--- src/rtl/serial_frame_tx_pkg.sv ---
// Shared types for the serial frame transmitter: FSM state encoding and the
// shift-register action codes (same encoding as the upstream universal shift register).
package serial_frame_tx_pkg;

    typedef enum logic [2:0] {
        StIdle   = 3'd0,
        StStart  = 3'd1,
        StData   = 3'd2,
        StParity = 3'd3,
        StStop   = 3'd4
    } state_e;

    typedef enum logic [1:0] {
        ShiftHold = 2'b00,
        ShiftShr  = 2'b01,
        ShiftShl  = 2'b10,
        ShiftLoad = 2'b11
    } shift_op_e;

    // Counter width able to hold 0..n-1, never narrower than one bit.
    function automatic int unsigned cnt_width(input int unsigned n);
        return (n > 1) ? $clog2(n) : 1;
    endfunction

endpackage

--- src/rtl/serial_frame_tx_bit_period_divider.sv ---
// Bit-period timer: counts 0..DIV-1 and flags the last cycle of each bit period.
module serial_frame_tx_bit_period_divider
    import serial_frame_tx_pkg::*;
#(
    parameter int unsigned DIV = 4
) (
    input  logic clk,
    input  logic reset,
    input  logic clear,
    output logic bit_end
);

    localparam int unsigned CntW = cnt_width(DIV);
    localparam logic [CntW-1:0] LastCnt = CntW'(DIV - 1);

    logic [CntW-1:0] cnt_q, cnt_d;

    assign bit_end = (cnt_q == LastCnt);

    // Wrap at the end of each bit so consecutive bit periods chain without a gap.
    always_comb begin
        cnt_d = cnt_q + CntW'(1);
        if (clear || bit_end) begin
            cnt_d = '0;
        end
    end

    // Counter register.
    always_ff @(posedge clk) begin
        if (reset) begin
            cnt_q <= '0;
        end else begin
            cnt_q <= cnt_d;
        end
    end

endmodule

--- src/rtl/serial_frame_tx.sv ---
// Parallel-to-serial frame transmitter: start bit, N data bits LSB first,
// optional even parity, stop bit; each bit held for DIV clocks.
module serial_frame_tx
    import serial_frame_tx_pkg::*;
#(
    parameter int unsigned N         = 4,
    parameter int unsigned DIV       = 4,
    parameter int unsigned PARITY_EN = 1
) (
    input  logic         clk,
    input  logic         reset,
    input  logic         in_valid,
    input  logic [N-1:0] in_data,
    output logic         in_ready,
    output logic         tx,
    output logic         busy,
    output logic         done
);

    localparam int unsigned BitW = cnt_width(N);
    localparam logic [BitW-1:0] LastBit = BitW'(N - 1);

    state_e          state_q, state_d;
    logic [N-1:0]    shift_q, shift_d;
    logic [BitW-1:0] bit_cnt_q, bit_cnt_d;
    logic            parity_q, parity_d;
    logic            tx_q, tx_d;
    logic            busy_q, busy_d;
    logic            done_q, done_d;
    shift_op_e       shift_op;
    logic            bit_end;

    // The divider is held at zero while idle so START always gets a full period.
    serial_frame_tx_bit_period_divider #(
        .DIV (DIV)
    ) u_divider (
        .clk     (clk),
        .reset   (reset),
        .clear   (state_q == StIdle),
        .bit_end (bit_end)
    );

    // Next-state, shift action, bit counter, parity capture and done pulse.
    always_comb begin
        state_d   = state_q;
        shift_op  = ShiftHold;
        bit_cnt_d = bit_cnt_q;
        parity_d  = parity_q;
        done_d    = 1'b0;
        unique case (state_q)
            StIdle: begin
                if (in_valid) begin
                    shift_op  = ShiftLoad;
                    parity_d  = ^in_data;
                    bit_cnt_d = '0;
                    state_d   = StStart;
                end
            end
            StStart: begin
                if (bit_end) begin
                    state_d = StData;
                end
            end
            StData: begin
                if (bit_end) begin
                    shift_op = ShiftShr;
                    if (bit_cnt_q == LastBit) begin
                        bit_cnt_d = '0;
                        state_d   = (PARITY_EN != 0) ? StParity : StStop;
                    end else begin
                        bit_cnt_d = bit_cnt_q + BitW'(1);
                    end
                end
            end
            StParity: begin
                if (bit_end) begin
                    state_d = StStop;
                end
            end
            StStop: begin
                if (bit_end) begin
                    state_d = StIdle;
                    done_d  = 1'b1;
                end
            end
            default: state_d = StIdle;
        endcase
    end

    // Shift register datapath.
    always_comb begin
        shift_d = shift_q;
        unique case (shift_op)
            ShiftHold: shift_d = shift_q;
            ShiftShr:  shift_d = shift_q >> 1;
            ShiftShl:  shift_d = shift_q << 1;
            ShiftLoad: shift_d = in_data;
            default:   shift_d = shift_q;
        endcase
    end

    // Registered line value follows the state being entered.
    always_comb begin
        tx_d   = 1'b1;
        busy_d = (state_d != StIdle);
        unique case (state_d)
            StIdle:   tx_d = 1'b1;
            StStart:  tx_d = 1'b0;
            StData:   tx_d = shift_d[0];
            StParity: tx_d = parity_d;
            StStop:   tx_d = 1'b1;
            default:  tx_d = 1'b1;
        endcase
    end

    // State and output registers.
    always_ff @(posedge clk) begin
        if (reset) begin
            state_q   <= StIdle;
            shift_q   <= '0;
            bit_cnt_q <= '0;
            parity_q  <= 1'b0;
            tx_q      <= 1'b1;
            busy_q    <= 1'b0;
            done_q    <= 1'b0;
        end else begin
            state_q   <= state_d;
            shift_q   <= shift_d;
            bit_cnt_q <= bit_cnt_d;
            parity_q  <= parity_d;
            tx_q      <= tx_d;
            busy_q    <= busy_d;
            done_q    <= done_d;
        end
    end

    assign in_ready = (state_q == StIdle);
    assign tx       = tx_q;
    assign busy     = busy_q;
    assign done     = done_q;

endmodule

--- config.mk ---
export PLATFORM = ihp-sg13g2
export DESIGN_NAME = serial_frame_tx
export DESIGN_NICKNAME = d
export VERILOG_FILES = /design/src/rtl/serial_frame_tx_pkg.sv /design/src/rtl/serial_frame_tx_bit_period_divider.sv /design/src/rtl/serial_frame_tx.sv
export SDC_FILE = /design/constraint.sdc
export NUM_CORES = 1
export LEC_CHECK = 0
export BUFFER_PORTS_ARGS = -buffer_cell sg13g2_buf_1
export CAP_MARGIN = 20
export CORE_MARGIN = 30
export CORE_UTILIZATION = 32
export CTS_BUF_LIST = sg13g2_buf_2 sg13g2_buf_4 sg13g2_buf_8
export DETAILED_ROUTE_END_ITERATION = 16
export PLACE_DENSITY = 0.51
export SETUP_SLACK_MARGIN = 0.5
export SLEW_MARGIN = 10
export SYNTH_ARGS = -nofsm -noshare
export SYNTH_HDL_FRONTEND = slang
export SYNTH_HIERARCHICAL = 1
export SYNTH_SLANG_ARGS = --single-unit
--- constraint.sdc ---
create_clock -name clk -period 1 [get_ports clk]
set_input_delay 0 -clock clk [delete_from_list [all_inputs] [get_ports clk]]
set_output_delay 0 -clock clk [all_outputs]
set_load 0.03 [all_outputs]
==> results.sh, run 1 <==
export IMPL_io_pins=11
export IMPL_grt_total_usage_pct=2.36
export IMPL_ys_flop_type="dfrbpq_1"
export IMPL_timing_final_crit_share_pct=101
export IMPL_yosysTopAreaCellShare_pct=53.9
export IMPL_setup_slack_ps=-11.3
export IMPL_drtIter0Drc=27
export IMPL_final_max_slew_viol_count=0
export IMPL_rsz0062_at_grt="true"
export IMPL_core_area_um2=4160
export IMPL_wirelength_um=2360
export IMPL_dpl_hpwl_um=1740
export IMPL_antennaDiodeCount=0
export IMPL_use_metal4_pct=0
export IMPL_antenna_left=0
export IMPL_period_needed_ps=1010
export IMPL_syn_area_per_cell_um2=17.7
export IMPL_root_buffer="buf_2"
export IMPL_gp_congestion=0.476
export IMPL_seq_area_um2=740
export IMPL_dieWidth_um=125
export IMPL_ctsHoldBuffers=0
export IMPL_synth_most_common_cell="dfrbpq_1"
export IMPL_yosysTopAreaCell="dfrbpq_1"
export IMPL_min_path_type="in2reg"
export IMPL_failed_checks="setup timing"
export IMPL_max_clock_path_buffers=2
export IMPL_synth_seq_area_share_pct=53.9
export IMPL_synth_warnings=4
export IMPL_max_stage_delay_ps=190
export IMPL_critPathLaunchType="register"
export IMPL_cp_cell_sequence="and2_2 > buf_1 > nand2_2 > xor2_1 > nor2_1 > and4_1 > o21ai_1"
export IMPL_hold_viol=0
export IMPL_grt_start_max_net_pins=9
export IMPL_synthTopCellsByCount="dfrbpq_1 (15), a21oi_1 (8), nand2_1 (8), nor2_1 (8), and2_1 (5)"
export IMPL_grt_first_pass_wirelength_um=3970
export IMPL_wire_per_inst_um=17.7
export IMPL_run_status="complete, but fails checks"
export IMPL_cp_num_buf_inv=1
export IMPL_fmax_mhz=989
export IMPL_fillers=266
export IMPL_crit_family="simple AND/OR/NAND/NOR gates"
export IMPL_multiInputGateArea_um2=630
export IMPL_busiest_layer="Metal2"
export IMPL_vias=646
export IMPL_die_area_um2=15700
export IMPL_cts_clk_slew_worst_paths_ps=50
export IMPL_netlist_instances=77
export IMPL_rows=17
export IMPL_final_nets=139
export IMPL_crit_type="reg2reg"
export IMPL_tap_cells=0
export IMPL_first_global_vias=714
export IMPL_drv_fanout=0
export IMPL_grt_antenna_before_repair=0
export IMPL_finalClockSkew_ps=9.79
export IMPL_cts_tree="done"
export IMPL_cts_max_level=2
export IMPL_ys_types=24
export IMPL_slew_headroom_pct=92.4
export IMPL_setup_violations=2
export IMPL_numCtsBuffers=5
export IMPL_metal2_usage_pct=6.10
export IMPL_clk_latency_ps=190
export IMPL_drc=0
export IMPL_metal3_usage_pct=3.64
export IMPL_synth_seq_cells=15
export IMPL_hold_slack_ps=12.8
export IMPL_cp_required_ps=1060
export IMPL_end_kind="register"
export IMPL_powerDensity_nw_per_um2=660
export IMPL_slowest_stage="dfrbpq_1"
export IMPL_synth_area_leaders="dfrbpq_1 (54%), a21oi_1 (5.3%), nand2_1 (4.3%)"
export IMPL_via_per_inst=4.86
export IMPL_worst_slew_pin_slew_ps=191
export IMPL_overflow=0
export IMPL_synth_cell_area_um2=1360
export IMPL_drt_pass1_iterations=4
export IMPL_final_setup_tns_ps=-14.4
export IMPL_syn2layout_area_growth_pct=39.8
export IMPL_io_buffer_count=10
export IMPL_critical_path_arrival_ps=1080
export IMPL_peakVddDrop_mv=3.75
export IMPL_p_leak_uw=0.148
export IMPL_worst_path_max_fanout=4
export IMPL_initial_core_util_pct=32.8
export IMPL_clock_sinks=15
export IMPL_die_h_um=125
export IMPL_maxCapViolCount=0
export IMPL_drive_gt1_share_pct=30.8
## logic make-up after synthesis
family                 after synthesis  synth area share, %
other                                2                 1.06
multiplexers                         1                 1.46
AO/OA/AOI/OAI                       15                 10.9
flip-flops                          15                 53.9
buffers and inverters                3                 2.66
AND/OR/NAND/NOR                     36                 24.7
XOR/XNOR                             5                 5.32
## layout by cell type, fill, tap and decap left out, drive strengths merged
cell	count
a21oi	8
nand3b	2
inv	2
xor2	2
buf	44
and4	2
mux2	1
xnor2	3
nor2	8
and2	5
nand2	8
a221oi	1
a22oi	4
or3	1
nor3	4
nor2b	3
nand3	1
nand2b	2
tiehi	15
o21ai	2
dfrbpq	15
## metrics by stage
step / util [%] / cell area [um2] / worst slack, ps / total power, uW / cells
floorplan: - / 1470 / -131 / 932 / 90
global placement: 38.4 / 1600 / 20.9 / 961 / 110
detailed placement: 38.4 / 1600 / 3.71 / 961 / 110
CTS: 44.3 / 1850 / -16.7 / 1260 / 130
global route: 45.8 / 1910 / -100 / 1310 / 133
finish: 45.8 / 1910 / -11.3 / 1260 / 133
## state kept, by name, indices dropped and copies added (netlist names)
| signal | count |
|---|---|
| bit_cnt_q | 2 |
| busy | 1 |
| done | 1 |
| parity_q | 1 |
| shift_q | 4 |
| state_q | 3 |
| tx | 1 |
| u_divider/cnt_q | 2 |
## per-layer routing
metal / vias to the layer above / wire [um]
Metal5: - / 0
Metal2: 265 / 1400
Metal4: 0 / 42
Metal1: 371 / -
Metal3: 10 / 908
## area by class of cell
class / instances / share of cell area (%)
multi-input combinational: 57 / 33.0
inverter: 1 / 0.285
clock buffer: 7 / 3.33
timing repair buffer: 37 / 18.6
sequential: 15 / 38.8
clock inverter: 1 / 0.285
tie: 15 / 5.71
## final timing paths
check                     startpoint    endpoint  slack (ps)  cells past startpoint
setup reg to reg  u_divider/cnt_q[0]          tx         -10                      7
setup / recovery  u_divider/cnt_q[0]          tx         -10                      7
hold / removal            in_data[3]  shift_q[3]          10                      3
hold reg to reg           shift_q[2]  shift_q[2]         320                      2
## where the power goes
group / total [uW] / internal [uW] / switching [uW]
clock network: 279 / 140 / 139
registers: 850 / 840 / 10.3
logic: 131 / 66.0 / 64.5
total: 1260 / 1050 / 214
## what timing repair did
item,4_1_cts,5_1_grt
pin swaps,11,8
resized for setup,23,7
setup buffers,12,3
endpoints found under the setup margin,19,18
## worst register-to-register path: stages, from the launching register on
cell	delay, ps
dfrbpq_1	190
and2_2	110
buf_1	80
nand2_2	50
xor2_1	110
nor2_1	110
and4_1	180
o21ai_1	60
Power figures use the tool's default switching activity.
==> run 2: changes to the inputs <==
--- a/config.mk
+++ b/config.mk
@@ -5,13 +5,16 @@
 export SDC_FILE = /design/constraint.sdc
 export NUM_CORES = 1
 export LEC_CHECK = 0
+export ABC_CLOCK_PERIOD_IN_PS = 1000
 export BUFFER_PORTS_ARGS = -buffer_cell sg13g2_buf_1
 export CAP_MARGIN = 20
 export CORE_MARGIN = 30
 export CORE_UTILIZATION = 32
 export CTS_BUF_LIST = sg13g2_buf_2 sg13g2_buf_4 sg13g2_buf_8
+export CTS_CLUSTER_SIZE = 7
 export DETAILED_ROUTE_END_ITERATION = 16
 export PLACE_DENSITY = 0.51
+export RECOVER_POWER = 100
 export SETUP_SLACK_MARGIN = 0.5
 export SLEW_MARGIN = 10
 export SYNTH_ARGS = -nofsm -noshare
==> results.sh, run 2 (same netlist as run 1, synthesis figures left out) <==
export IMPL_run_status="complete, but fails checks"
export IMPL_failed_checks="setup timing"
export IMPL_drc=0
export IMPL_root_buffer="buf_2"
export IMPL_slew_headroom_pct=92.3
export IMPL_cp_required_ps=1060
export IMPL_syn2layout_area_growth_pct=35.9
export IMPL_overflow=0
export IMPL_dpl_hpwl_um=1740
export IMPL_numCtsBuffers=5
export IMPL_period_needed_ps=1010
export IMPL_rsz0062_at_grt="true"
export IMPL_wirelength_um=2350
export IMPL_final_nets=139
export IMPL_setup_violations=2
export IMPL_final_common_cell="buf_1"
export IMPL_initial_core_util_pct=32.8
export IMPL_worst_slew_pin_slew_ps=192
export IMPL_maxCapViolCount=0
export IMPL_fmax_mhz=991
export IMPL_powerDensity_nw_per_um2=673
export IMPL_max_clock_path_buffers=2
export IMPL_critical_path_arrival_ps=1070
export IMPL_p_total_uw=1250
export IMPL_final_max_slew_viol_count=0
export IMPL_hold_viol=0
export IMPL_regMostFlops="shift_q"
export IMPL_die_h_um=125
export IMPL_wire_per_inst_um=17.6
export IMPL_peakVddDrop_mv=3.75
export IMPL_vias=632
export IMPL_min_path_type="in2reg"
export IMPL_clock_sinks=15
export IMPL_setup_slack_ps=-9.58
export IMPL_final_util_pct=44.5
export IMPL_die_area_um2=15700
export IMPL_fillers=274
export IMPL_grt_start_max_net_pins=9
export IMPL_drv_fanout=0
export IMPL_first_global_vias=714
export IMPL_dp_slack_ps=3.71
export IMPL_end_kind="register"
export IMPL_clk_latency_ps=180
export IMPL_rows=17
export IMPL_drt_pass1_iterations=2
export IMPL_critPathLaunchType="register"
export IMPL_via_per_inst=4.75
export IMPL_core_area_um2=4160
export IMPL_largest_reg_flops=4
export IMPL_cts_max_level=2
export IMPL_max_stage_delay_ps=190
export IMPL_slowest_stage="dfrbpq_1"
export IMPL_tap_cells=0
export IMPL_drive_gt1_share_pct=24.8
export IMPL_cp_cell_sequence="and2_2 > buf_1 > nand2_2 > xor2_1 > nor2_1 > and4_1 > o21ai_1"
export IMPL_io_buffer_count=10
export IMPL_finalClockSkew_ps=9.49
export IMPL_final_setup_tns_ps=-12.1
export IMPL_cts_tree="done"
export IMPL_grt_first_pass_wirelength_um=3970
export IMPL_cts_clk_slew_worst_paths_ps=50
export IMPL_grt_antenna_before_repair=0
export IMPL_top_regs="shift_q (4), state_q (3)"
export IMPL_antennaDiodeCount=0
export IMPL_hold_slack_ps=14.7
export IMPL_ctsHoldBuffers=0
export IMPL_crit_type="reg2reg"
export IMPL_worst_path_max_fanout=4
export IMPL_antenna_left=0
export IMPL_final_cell_mix="buf_1 (27), tiehi (15), buf_2 (15)"
export IMPL_grt_total_usage_pct=2.36
export IMPL_drtIter0Drc=36
export IMPL_dieWidth_um=125
export IMPL_io_pins=11
export IMPL_gp_congestion=0.476
export IMPL_p_leak_uw=0.148
export IMPL_timing_final_crit_share_pct=101
==> run 2: changes by cell type in the layout (fill, tap and decap cells not counted) <==
cell     change
buf_1        +5
buf_2        -3
buf_8        -2
a21oi_1      +1
a21oi_2      -1
and2_1       +1
and2_2       -1
nor3_1       +1
nor3_2       -1
==> run 2: metal layers <==
| metal | vias to the layer above | routed length (um) | global-route usage (%) | share of wire [%] |
|---|---|---|---|---|
| Metal2 | 255 | 1410 | 6.10 | 60 |
| Metal3 | 6 | 909 | 3.64 | 39 |
| Metal4 | 0 | 26 | 0 | 1.1 |
| Metal5 | - | 0 | 0 | 0 |
| Metal1 | 371 | - | - | - |
==> run 2: where the power goes <==
| part | switching [uW] | internal, uW |
|---|---|---|
| clock network | 138 | 140 |
| logic | 63.3 | 57.9 |
| registers | 9.43 | 840 |
| total | 211 | 1040 |
==> run 2: layout make-up <==
type                       instances  area (um2)  share of cell area (%)
clock buffer                       7        63.5                    3.42
timing repair buffer              37         316                    17.0
multi-input combinational         57         615                    33.2
tie                               15         109                    5.87
sequential                        15         740                    39.9
inverter                           1        5.44                   0.294
clock inverter                     1        5.44                   0.294
==> run 2: metrics by stage <==
step / area, um2 / instances
after global placement: 1600 / 110
after floorplan: 1470 / 90
after detailed placement: 1600 / 110
after CTS: 1850 / 130
final: 1850 / 133
after global routing: 1850 / 133
==> run 2: worst paths after layout <==
path | from | cells after the start | end | slack (ps)
worst max-delay path | u_divider/cnt_q[0] | 7 | tx | -10
worst min-delay path | in_data[3] | 3 | shift_q[3] | 10
worst max register to register | u_divider/cnt_q[0] | 7 | tx | -10
worst min register to register | shift_q[2] | 2 | shift_q[2] | 320
==> run 2: what timing repair did <==
item / CTS / global route
endpoints found under the setup margin: 19 / 18
setup buffers: 12 / 3
pin swaps: 11 / 8
resized for setup: 23 / 7
==> run 2: worst max-delay path, delay by kind of cell (launching register included) <==
kind | cells | cell delay (ps)
compound gates | 1 | 60
xor+xnor | 1 | 110
buf+inv | 1 | 80
flops | 1 | 190
simple gates | 4 | 450
==> run 3: changes to the inputs <==
--- a/config.mk
+++ b/config.mk
@@ -5,13 +5,13 @@
 export SDC_FILE = /design/constraint.sdc
 export NUM_CORES = 1
 export LEC_CHECK = 0
+export ABC_AREA = 1
 export ABC_CLOCK_PERIOD_IN_PS = 1000
 export BUFFER_PORTS_ARGS = -buffer_cell sg13g2_buf_1
 export CAP_MARGIN = 20
 export CORE_MARGIN = 30
 export CORE_UTILIZATION = 32
 export CTS_BUF_LIST = sg13g2_buf_2 sg13g2_buf_4 sg13g2_buf_8
-export CTS_CLUSTER_SIZE = 7
 export DETAILED_ROUTE_END_ITERATION = 16
 export PLACE_DENSITY = 0.51
 export RECOVER_POWER = 100
==> results.sh, run 3 <==
export IMPL_cts_tree="done"
export IMPL_initial_core_util_pct=33.9
export IMPL_via_per_inst=4.67
export IMPL_synth_seq_cells=15
export IMPL_max_clock_path_buffers=2
export IMPL_synth_cell_area_um2=1450
export IMPL_setup_violations=0
export IMPL_seq_area_um2=742
export IMPL_grt_start_max_net_pins=8
export IMPL_largest_reg_flops=4
export IMPL_r2r_start="u_divider/cnt_q[0]"
export IMPL_clock_sinks=15
export IMPL_regMostFlops="shift_q"
export IMPL_wl_metal2_um=1790
export IMPL_final_common_cell="buf_1"
export IMPL_busiest_layer="Metal2"
export IMPL_maxCapViolCount=0
export IMPL_grt_first_pass_wirelength_um=4320
export IMPL_slew_headroom_pct=92.5
export IMPL_netlist_instances=96
export IMPL_tap_cells=0
export IMPL_run_status="finished, final reports clean"
export IMPL_antennaDiodeCount=0
export IMPL_drc=0
export IMPL_p_total_uw=1280
export IMPL_period_needed_ps=974
export IMPL_drive_gt1_share_pct=37.3
export IMPL_crit_family="buffers and inverters"
export IMPL_numCtsBuffers=5
export IMPL_synth_seq_area_share_pct=50.6
export IMPL_multiInputGateArea_um2=660
export IMPL_timing_final_crit_share_pct=97.4
export IMPL_min_path_type="in2reg"
export IMPL_grt_total_usage_pct=2.52
export IMPL_overflow=0
export IMPL_min_from="in_data[3]"
export IMPL_dr_wl_metal4_um=51
export IMPL_cp_required_ps=1070
export IMPL_rows=17
export IMPL_cp_num_buf_inv=8
export IMPL_setup_slack_ps=26.4
export IMPL_synth_warnings=4
export IMPL_die_area_um2=16200
export IMPL_cp_cell_sequence="nand2_2 > buf_1 > buf_1 > buf_1 > buf_2 > buf_2 > buf_1 > buf_1 > buf_1 > nand2_2 > nor2b_2"
export IMPL_first_global_vias=737
export IMPL_clk_latency_ps=190
export IMPL_cpMostUsedCell="buf_1"
export IMPL_ys_types=19
export IMPL_yosysTopAreaCellShare_pct=50.6
export IMPL_io_buffer_count=10
export IMPL_drv_fanout=0
export IMPL_powerDensity_nw_per_um2=636
export IMPL_top_regs="shift_q (4), state_q (3)"
export IMPL_ctsHoldBuffers=0
export IMPL_crit_path_start="u_divider/cnt_q[0]"
export IMPL_metal3_length_um=953
export IMPL_critPathLaunchType="register"
export IMPL_final_setup_tns_ps=0
export IMPL_synth_most_common_cell="dfrbpq_1"
export IMPL_dieWidth_um=127
export IMPL_yosysTopAreaCell="dfrbpq_1"
export IMPL_syn_area_per_cell_um2=15.1
export IMPL_peakVddDrop_mv=2.92
export IMPL_crit_type="reg2reg"
export IMPL_dp_slack_ps=37.8
export IMPL_final_max_slew_viol_count=0
export IMPL_vias=715
export IMPL_grt_antenna_before_repair=0
export IMPL_drt_pass1_iterations=3
export IMPL_cts_clk_slew_worst_paths_ps=50
export IMPL_critical_path_arrival_ps=1040
export IMPL_max_stage_delay_ps=190
export IMPL_gp_congestion=0.453
export IMPL_metal3_usage_pct=3.44
export IMPL_core_area_um2=4290
export IMPL_metal2_usage_pct=7.07
export IMPL_wire_per_inst_um=18.3
export IMPL_use_metal4_pct=0
export IMPL_cts_max_level=2
export IMPL_root_buffer="buf_2"
export IMPL_hold_viol=0
export IMPL_final_cell_mix="buf_1 (26), tiehi (15), buf_2 (14)"
export IMPL_final_nets=159
export IMPL_p_leak_uw=0.149
export IMPL_antenna_left=0
export IMPL_slowest_stage="dfrbpq_2"
export IMPL_rsz0062_at_grt="true"
export IMPL_fillers=271
export IMPL_wirelength_um=2800
export IMPL_io_pins=11
export IMPL_dpl_hpwl_um=1840
export IMPL_synth_area_leaders="dfrbpq_1 (51%), nand2_1 (6.0%), nor2_1 (4.5%)"
export IMPL_synthTopCellsByCount="dfrbpq_1 (15), nand2_1 (12), inv_1 (11)"
export IMPL_syn2layout_area_growth_pct=38.7
export IMPL_ys_flop_type="dfrbpq_1"
export IMPL_die_h_um=127
export IMPL_end_kind="register"
export IMPL_fmax_mhz=1030
export IMPL_worst_slew_pin_slew_ps=188
export IMPL_drtIter0Drc=43
export IMPL_worst_path_max_fanout=2
export IMPL_finalClockSkew_ps=10.8
run 3: routing by layer:
layer / up-vias / share of wire, %
Metal1: 410 / -
Metal2: 293 / 64
Metal3: 12 / 34
Metal4: 0 / 1.8
Metal5: - / 0
run 3: kinds of logic (layout without fill, tap and decap cells):
group / after synthesis / in the layout / share of synthesized area, %
simple gates: 49 / 49 / 30.5
flops: 15 / 15 / 50.6
buf+inv: 15 / 59 / 6.24
compound gates: 10 / 10 / 6.73
xor+xnor: 5 / 5 / 4.99
other cells: 2 / 15 / 0.999
run 3: repair_timing:
action                                  in CTS  in global routing
gates cloned                                 0                  0
hold endpoints to repair                     0                  0
gates resized for setup                     18                 20
setup buffers                               22                  4
endpoints found under the setup margin      19                 19
pin swaps                                   10                 10
run 3: layout make-up:
class                      count  area share, %
inverter                      14           4.86
timing repair buffer          37           16.7
multi-input combinational     64           32.8
tie                           15           5.40
sequential                    15           36.8
clock buffer                   7           3.15
clock inverter                 1          0.270
run 3: worst paths after layout:
path / end / slack [ps] / cells after the start
max: u_divider/cnt_q[1] / 30 / 11
min: shift_q[3] / 50 / 3
max reg2reg: u_divider/cnt_q[1] / 30 / 11
min reg2reg: shift_q[2] / 320 / 2
run 3: worst register-to-register path, delay by kind of cell (launching register included):
family | cells | stage delay (ps)
buffers and inverters | 8 | 520
and+or+nand+nor | 3 | 140
DFF | 1 | 190
run 3: per-stage QoR:
stage | util (%) | cells | hold WS, ps | instance area (um2)
final | 47.0 | 153 | 52.3 | 2020
after global routing | 47.0 | 153 | 42.8 | 2020
after CTS | 45.1 | 149 | 45.8 | 1930
after floorplan | - | 109 | 54.7 | 1570
after global placement | 38.3 | 119 | 248 | 1640
after detailed placement | 38.3 | 119 | 249 | 1640
run 3: report_power, final:
group,internal (uW),switching (uW)
Sequential,838,7.92
Combinational,69.8,83.6
Clock,140,143
